`src/rtl/bit_fifo.sv`:
```
// Purpose: one-bit synchronous FIFO, pops up to two entries per cycle.
// Latency: a pushed bit is visible at the head / in count one cycle after push.
// Backpressure: none; a push while full is accepted only if a pop frees space.
`timescale 1ns/1ps
module bit_fifo #(
    parameter int DEPTH = 64
) (
    input  logic                     clk,
    input  logic                     rst,
    input  logic                     push,
    input  logic                     din,
    input  logic [1:0]               pop_num,
    output logic                     dout,
    output logic                     full,
    output logic                     empty,
    output logic [$clog2(DEPTH):0]   count
);

    localparam int AW = $clog2(DEPTH);
    localparam int CW = AW + 1;

    logic [DEPTH-1:0] mem;
    logic [AW-1:0]    rd_ptr;
    logic [AW-1:0]    wr_ptr;
    logic             accept;

    // pop_num must never exceed count; the caller clamps it
    assign full   = (count == CW'(DEPTH));
    assign empty  = (count == '0);
    assign dout   = mem[rd_ptr];
    assign accept = push && (!full || (pop_num != 2'd0));

    // Storage array, written only on an accepted push
    always_ff @(posedge clk) begin
        if (accept) begin
            mem[wr_ptr] <= din;
        end
    end

    // Pointers and occupancy; reset discards contents immediately
    always_ff @(posedge clk or negedge rst) begin
        if (!rst) begin
            rd_ptr <= '0;
            wr_ptr <= '0;
            count  <= '0;
        end else begin
            rd_ptr <= rd_ptr + AW'(pop_num);
            wr_ptr <= wr_ptr + AW'(accept);
            count  <= count + CW'(accept) - CW'(pop_num);
        end
    end

endmodule

```
`config.mk`:
```
export PLATFORM = ihp-sg13g2
export DESIGN_NAME = bit_fifo
export DESIGN_NICKNAME = d
export VERILOG_FILES = /design/src/rtl/bit_fifo.sv
export SDC_FILE = /design/constraint.sdc
export NUM_CORES = 1
export LEC_CHECK = 0
export ABC_AREA = 1
export BUFFER_PORTS_ARGS = -buffer_cell sg13g2_buf_2
export CAP_MARGIN = 40
export CORE_UTILIZATION = 45
export CTS_BUF_LIST = sg13g2_buf_8
export CTS_CLUSTER_SIZE = 8
export DETAILED_ROUTE_END_ITERATION = 12
export GPL_TIMING_DRIVEN = 0
export HOLD_SLACK_MARGIN = 0.06
export PLACE_DENSITY = 0.74
export SETUP_SLACK_MARGIN = 0.02
export SYNTH_ARGS = -nofsm -noshare
export SYNTH_HDL_FRONTEND = slang
export SYNTH_SLANG_ARGS = --single-unit
```
`constraint.sdc`:
```
create_clock -name clk -period 1.65 [get_ports clk]
set_clock_uncertainty 0.05 [all_clocks]
set_input_delay 0.165 -clock clk [delete_from_list [all_inputs] [get_ports clk]]
set_output_delay 0.165 -clock clk [all_outputs]
set_load 0.005 [all_outputs]
```
==> results of run 1 <==
[cells in the mapped netlist (5+ instances only)]
master / count
a22oi_1: 11
a21oi_1: 28
nand3_1: 23
mux2_1: 8
xor2_1: 6
buf_1: 16
o21ai_1: 72
nor2_1: 8
dfrbpq_1: 83
nand2_2: 6
nor3_1: 7
nand2b_1: 16
buf_2: 7
xnor2_1: 16
nor2b_1: 5
inv_1: 37
nand2_1: 154
[worst reg2reg max path: stages, from the launching register on]
cell and delay, ns:
dfrbpq_1 0.20, buf_8 0.09, nor2_2 0.04, nand2_2 0.04
nor2_2 0.04, nand2_2 0.05, nand2_2 0.16, nor3_2 0.17
nand2_2 0.10, inv_1 0.11, nand3_1 0.19, o21ai_1 0.14
[timing repair]
action,CTS,global route
hold buffers,1,0
setup endpoints to repair,4,25
gates cloned,0,0
pin swaps,5,7
endpoints found under the hold margin,1,0
setup buffers,4,0
resized for setup,41,12
[final cells by class]
type	count	area, um2
repair buffers	41	482.6
multi-input cells	379	3522
clock buffers	17	401.0
inverters	37	214.1
flip-flops and latches	83	4070
plain buffers	23	270.3
tie cells	64	464.5
clock inverters	13	70.76
fillers	932	7532
[where the power goes]
part | internal [W] | switching (W)
Clock | 0.000773 | 0.000533
Sequential | 0.00396 | 0.000326
Combinational | 0.00128 | 0.00166
[metal layers]
layer / vias to the layer above / GRT usage (%) / part of all wire, %
Metal1: 1988 / - / -
Metal2: 1763 / 18.50 / 51
Metal3: 114 / 12.38 / 44
Metal4: 6 / 0.1127 / 4.9
Metal5: - / 0 / 0.23
[registers in the layout (all words and copies together) (netlist names)]
register  flops
count         7
wr_ptr        6
rd_ptr        6
mem          64
[cell families after synthesis]
family | synth area share (%)
muxes | 1.820
xor gates and xnor gates | 4.005
other | 0.09102
buffers and inverters | 5.370
DFF | 50.99
and+or+nand+nor | 23.96
AOI/OAI and AO/OA | 13.76
[metrics by stage]
stage | TNS, ns | power [W] | hold slack, ns
2_1_floorplan | 0 | 0.006012 | 0.1936
3_3_place_gp | 0 | 0.006669 | 0.2263
3_5_place_dp | -0.2679 | 0.006847 | 0.2299
4_1_cts | -0.02664 | 0.008465 | 0.1298
5_1_grt | -0.07509 | 0.008988 | 0.1599
6_report | 0 | 0.008528 | 0.1437
[how the worst min path moves through the flow]
stage                from         to  slack [ns]  cells after the start
6_report              din    mem[47]        0.14                      3
5_1_grt        pop_num[1]  rd_ptr[1]        0.16                      3
4_1_cts               din    mem[63]        0.13                      3
3_5_place_dp      mem[23]    mem[23]        0.23                      2
3_3_place_gp       mem[7]     mem[7]        0.23                      2
2_1_floorplan  pop_num[0]  rd_ptr[0]        0.19                      1
==> summary.md, run 1 <==
| Metric | Value |
|---|---|
| Crit path top cell by count | `nand3_1` |
| DRC | `0` |
| P per Cell Area | `898.2 nW/um2` |
| Dpl cell area | `a little under 9000 um2` |
| Critical path type | `register to output port` |
| Horiz. Die Dim | `168.1 um` |
| Die area | `~28,000 um2` |
| Root buffer cell | `buf_8` |
| Fin crit share | `between 90% and 100%` |
| Final ANT Viol Nets | `0` |
| Grt total ovfl | `0` |
| Tmin final | `approximately 1.6 ns` |
| Dominant cells by area after synthesis | `dfrbpq_1 (51%), nand2_1 (14%), o21ai_1 (8.2%), a21oi_1 (3.2%), xnor2_1 (2.9%)` |
| Synth Flop Type | `dfrbpq_1` |
| H-tree levels | `4` |
| Worst Setup SP | `rd_ptr[2]` |
| Worst reg-to-reg setup slack | `0.14 ns` |
| Slew headroom | `64.94%` |
| Bufs on Longest Clock Path | `2` |
| Initial antenna violation count | `0` |
| Post-DP HPWL | `approximately 11,000 um` |
| CP startpoint kind | `register` |
| Vias in the first global route | `between 3,000 and 4,000` |
| Maximum VDD drop | `~33 mV` |
| Final Wtd Congestion | `~0.45` |
| Failing checks | `fanout limit` |
| Vias per inst | `5.892` |
| Static Leakage | `519.8 nW` |
| Crit-path cells | `buf_8, buf_4, buf_8, mux2_1, a22oi_1, nand2_1, nand3_1, nand3_1, nand3_1, nand2_1, buf_2` |
| Count of different cell masters after synthesis | `26` |
| Ant diodes | `0` |
| Total track usage | `7.581%` |
| Synth warn | `1` |
| Area of the core | `17,030 um2` |
| CTS tree | `done` |
| Yosys reg bits | `a little over 80` |
| Layout cell share with drive strength beyond 1 | `between 10 and 15%` |
| Critical path depth | `11` |
| Metal3 routed WL | `just under 7000 um` |
| Pin count of the biggest net entering global routing | `17` |
| Metal2 wire length | `a little under 8000 um` |
| Most frequent cells in the layout | `nand2_1 (154), dfrbpq_1 (81), o21ai_1 (72)` |
| CP required | `1.43 ns` |
| Clock sinks | `between 80 and 90` |
| Initial DRC count | `around 230` |
| Final non-filler cell area | `roughly 9500 um2` |
| Post-synthesis sequential area ratio | `50.99%` |
| Area Overhead vs Synth | `19.07%` |
| IO buf count | `15` |
| Post-layout net count | `652` |
| Setup violations, final | `0` |
| Routed Metal4 length | `about 760 um` |
| CP endpoint | `dout` |
| Commonest non-fill, non-tap cell in the layout | `nand2_1` |
| Max-fanout violation count | `1` |
| Reg2reg start | `count[4]` |
| Crit Path Max Fanout | `8` |
| Final Max Tran Viols | `0` |
| Worst reg2reg path depth | `11` |
| DRT Pass-1 Iters | `4` |
| Outcome | `finished, violations left` |
| Post-synth top area share | `between 50 and 60%` |
| Fin util | `between 50% and 60%` |
| Max Cap Viol | `0` |
| Yosys top cell by area | `dfrbpq_1` |
| Inst Count DP | `roughly 620` |
| RSZ-0062 raised after global routing | `yes` |
| Vias | `3,871` |
| Site Rows | `34` |
| Critical path buffer and inverter count | `4` |
| Worst-Margin Slew | `roughly 0.88 ns` |
| Worst skew pair latency | `roughly 0.23 ns` |
| Worst setup EP type | `output port` |
| Syn_area_per_cell | `~15 um2` |
| R2r endpoint | `mem[55]` |
| CTS Buf Count | `17` |
| Cell family with most CP delay | `buffers and inverters` |
| Worst-path clk slew | `0.03 ns` |
| Non-filler cells, final | `roughly 660` |
| Die H | `about 170 um` |
| Hold WC Path Type | `input port to register` |
| Cells after Synth | `525` |
| Slowest-stage cell, CP | `dfrbpq_2` |
| Final wirelength | `approximately 16,000 um` |
| Initial core utilization | `46.84%` |
| Setup ws final | `approximately 0.03 ns` |
| Mapped Area | `between 7000 and 8000 um2` |
| Hold Vio Cnt, Final | `0` |
| Crit path largest cell delay | `around 0.21 ns` |
| Crit path arrival time | `around 1.4 ns` |
| Fmax | `a little over 600 MHz` |
| # IOs | `16` |
| Tap cell count | `0` |
| DR WL/cell | `approximately 24 um` |
| Global-route wire length before repair | `approximately 24,000 um` |
| Place WS | `-0.2537 ns` |
Note: power is estimated with default switching activity, not from simulation.
==> inputs of run 2 (changes only) <==
--- a/config.mk
+++ b/config.mk
@@ -12,7 +12,6 @@
 export CTS_BUF_LIST = sg13g2_buf_8
 export CTS_CLUSTER_SIZE = 8
 export DETAILED_ROUTE_END_ITERATION = 12
-export GPL_TIMING_DRIVEN = 0
 export HOLD_SLACK_MARGIN = 0.06
 export PLACE_DENSITY = 0.74
 export SETUP_SLACK_MARGIN = 0.02
==> run 2 against run 1 <==
  * The run still ends with fanout limit unresolved
  * Final area decreased by 2.5%
  * Flip-flop and latch count unchanged
  * Count of clock-buffer cells in the layout unchanged
  * Worst setup slack improved by 0.096 ns
  * Hold slack improved by 0.011 ns
  * Via count decreased by 4.0%
  * Register-to-register slack improved by 0.10 ns
  * Sequential power increased by 3%
  * Die area unchanged
  * Final cell count decreased by 0.76%
  * Non-clock buffer count decreased by 5
==> summary.md, run 2 (synthesis gave the netlist of run 1 again) <==
| Metric | Value |
|---|---|
| RSZ-0062 raised after global routing | `no` |
| Largest registers | `mem (64), count (7)` |
| Multi-input combinational cell area | `3473 um2 (-1.4%)` |
| Setup ws final | `0.1265 ns (+0.09630 ns)` |
| Die area | `28,260 um2 (unchanged)` |
| Metal2 wire length | `7141 um (-9.5%)` |
| Global-route wire length before repair | `22,860 um (-5.7%)` |
| Clock sinks | `83 (unchanged)` |
| Hold Vio Cnt, Final | `0 (unchanged)` |
| Root buffer cell | `buf_8` |
| Max-fanout violation count | `1 (unchanged)` |
| Worst setup EP type | `output port` |
| Hold WC Path Type | `input port to asynchronous set/reset pin` |
| Setup violations, final | `0 (unchanged)` |
| Horiz. Die Dim | `168.1 um (unchanged)` |
| CTS tree | `done` |
| Worst-Margin Slew | `0.3658 ns (-0.5133 ns)` |
| Crit Path Max Fanout | `8 (unchanged)` |
| DRC | `0 (unchanged)` |
| Layout cell share with drive strength beyond 1 | `9.969% (-3.0 points)` |
| IO buf count | `15 (unchanged)` |
| Slowest-stage cell, CP | `dfrbpq_2` |
| Final ANT Viol Nets | `0 (unchanged)` |
| Crit path arrival time | `1.31 ns (-0.09 ns)` |
| # IOs | `16 (unchanged)` |
| Maximum VDD drop | `8.985 mV (-73%)` |
| Outcome | `finished, violations left` |
| Fin util | `54.37% (-1.4 points)` |
| Fin crit share | `92.33% (-5.8 points)` |
| Critical path type | `register to output port` |
| H-tree levels | `4 (unchanged)` |
| Grt Metal2 use | `16.70% (-1.8 points)` |
| Ant diodes | `0 (unchanged)` |
| Initial DRC count | `190 (-18%)` |
| Worst reg-to-reg setup slack | `0.24 ns (+0.10 ns)` |
| Area of the core | `17,030 um2 (unchanged)` |
| Initial antenna violation count | `0 (unchanged)` |
| Commonest non-fill, non-tap cell in the layout | `nand2_1` |
| Metal4 Use GR | `0% (-0.11 points)` |
| Area Overhead vs Synth | `16.09%` |
| Final Max Tran Viols | `0 (unchanged)` |
| Tmin final | `1.524 ns (-0.09630 ns)` |
| Hold_ws | `0.1548 ns (+0.01109 ns)` |
| Final Wtd Congestion | `0.4459 (-1.2%)` |
| Slew headroom | `85.41% (+20 points)` |
| CP required | `1.43 ns (about the same)` |
| Die H | `168.1 um (unchanged)` |
| Total track usage | `6.937% (-0.64 points)` |
| Post-layout net count | `647 (-0.77%)` |
| Setup TNS | `0 ns (unchanged)` |
| Static Leakage | `529.4 nW (+1.8%)` |
| Site Rows | `34 (unchanged)` |
| Max Cap Viol | `0 (unchanged)` |
| FILL cells | `947 (+1.6%)` |
| P per Cell Area | `879.7 nW/um2 (-2.1%)` |
| Top reg by flops | `mem` |
| Crit path largest cell delay | `0.23 ns (+0.02 ns)` |
| Vias | `3,718 (-4.0%)` |
| DR WL/cell | `21.65 um (-8.7%)` |
| Busiest grt layer | `Metal2` |
| Grt total ovfl | `0 (unchanged)` |
| Failing checks | `fanout limit` |
| Reg2reg start | `count[4]` |
| CP startpoint kind | `register` |
| Worst reg2reg path depth | `10 (-1)` |
| Metal3 routed WL | `6512 um (-5.6%)` |
| Worst skew pair latency | `0.23 ns (about the same)` |
| Register area | `4068 um2 (about the same)` |
| Routed Metal4 length | `465 um (-39%)` |
| Crit-path cells | `buf_1, buf_8, mux2_1, a22oi_1, a21oi_1, a22oi_1, nand2_1, nand3_1, nand2_1, buf_2` |
| Bufs on Longest Clock Path | `2 (unchanged)` |
| Pin count of the biggest net entering global routing | `17 (unchanged)` |
| Vias in the first global route | `3,707 (-1.9%)` |
| Worst-path clk slew | `0.03 ns (about the same)` |
| Initial core utilization | `46.84% (unchanged)` |
| Tap cell count | `0 (unchanged)` |
| Final wirelength | `14,120 um (-9.4%)` |
| CTS Buf Count | `17 (unchanged)` |
| Place WS | `0.2033 ns (+0.4570 ns)` |
| Most frequent cells in the layout | `nand2_1 (154), dfrbpq_1 (82), o21ai_1 (72)` |
| GRT Metal3 Usage | `11.58% (-0.80 points)` |
| DRT Pass-1 Iters | `4 (unchanged)` |
| Fmax | `656.4 MHz (+6.3%)` |
| Vias per inst | `5.702 (-3.2%)` |
| R2r endpoint | `mem[31]` |
| Post-DP HPWL | `10,530 um (-5.8%)` |
| Max FFs per register | `64 (unchanged)` |
## run 2: changes by cell type in the layout (fill, tap and decap cells not counted), sizes merged
cell,delta
buf,-5
## run 2: layout make-up
type	instances	share of cell area (%)
Clock buffer	17	4.332
Clock inverter	13	0.7644
Inverter	37	2.254
Multi-Input combinational cell	379	37.51
Sequential cell	83	43.94
Tie cell	64	5.018
Timing Repair Buffer	59	6.174
## run 2: per-stage QoR
stage	power, W	instances	area [um2]
final	0.008144	652	9257
after global routing	0.008607	652	9257
after CTS	0.008027	649	9157
after detailed placement	0.006672	618	8666
after global placement	0.006595	618	8666
after floorplan	0.006012	588	8432
## run 2: what timing repair did
| item | 4_1_cts | 5_1_grt |
|---|---|---|
| pin swaps | 0 | 5 |
| setup buffers | 0 | 3 |
| hold buffers | 1 | 0 |
| resized for setup | 2 | 19 |
| setup endpoints to repair | 1 | 1 |
| hold endpoints to repair | 1 | 0 |
## run 2: critical path: cells and delay by family, from the launching register on
| kind | cells | cell delay, ns |
|---|---|---|
| AOI/OAI and AO/OA | 3 | 0.25 |
| muxes | 1 | 0.16 |
| DFF | 1 | 0.23 |
| buffers and inverters | 3 | 0.28 |
| and+or+nand+nor | 3 | 0.15 |
## run 2: where the power goes
group | internal [W] | total, W | switching [W]
Sequential | 0.00396 | 0.00440 | 0.000448
Combinational | 0.00103 | 0.00241 | 0.00138
Clock | 0.000774 | 0.00133 | 0.000556
## run 2: metal layers
layer	share of wire, %	vias to the layer above
Metal1	-	1978
Metal2	51	1672
Metal3	46	68
Metal4	3.3	0
Metal5	0	-
## run 2: worst max path at each step
stage                     startpoint  endpoint  slack [ns]  cells past startpoint
final                      rd_ptr[2]      dout        0.13                     10
after CTS                  rd_ptr[2]      dout        0.05                     10
after global placement     rd_ptr[2]      dout        0.26                     10
after detailed placement   rd_ptr[2]      dout        0.20                     10
after floorplan             count[4]   mem[31]        0.41                     11
after global routing       rd_ptr[2]      dout       0.009                     10
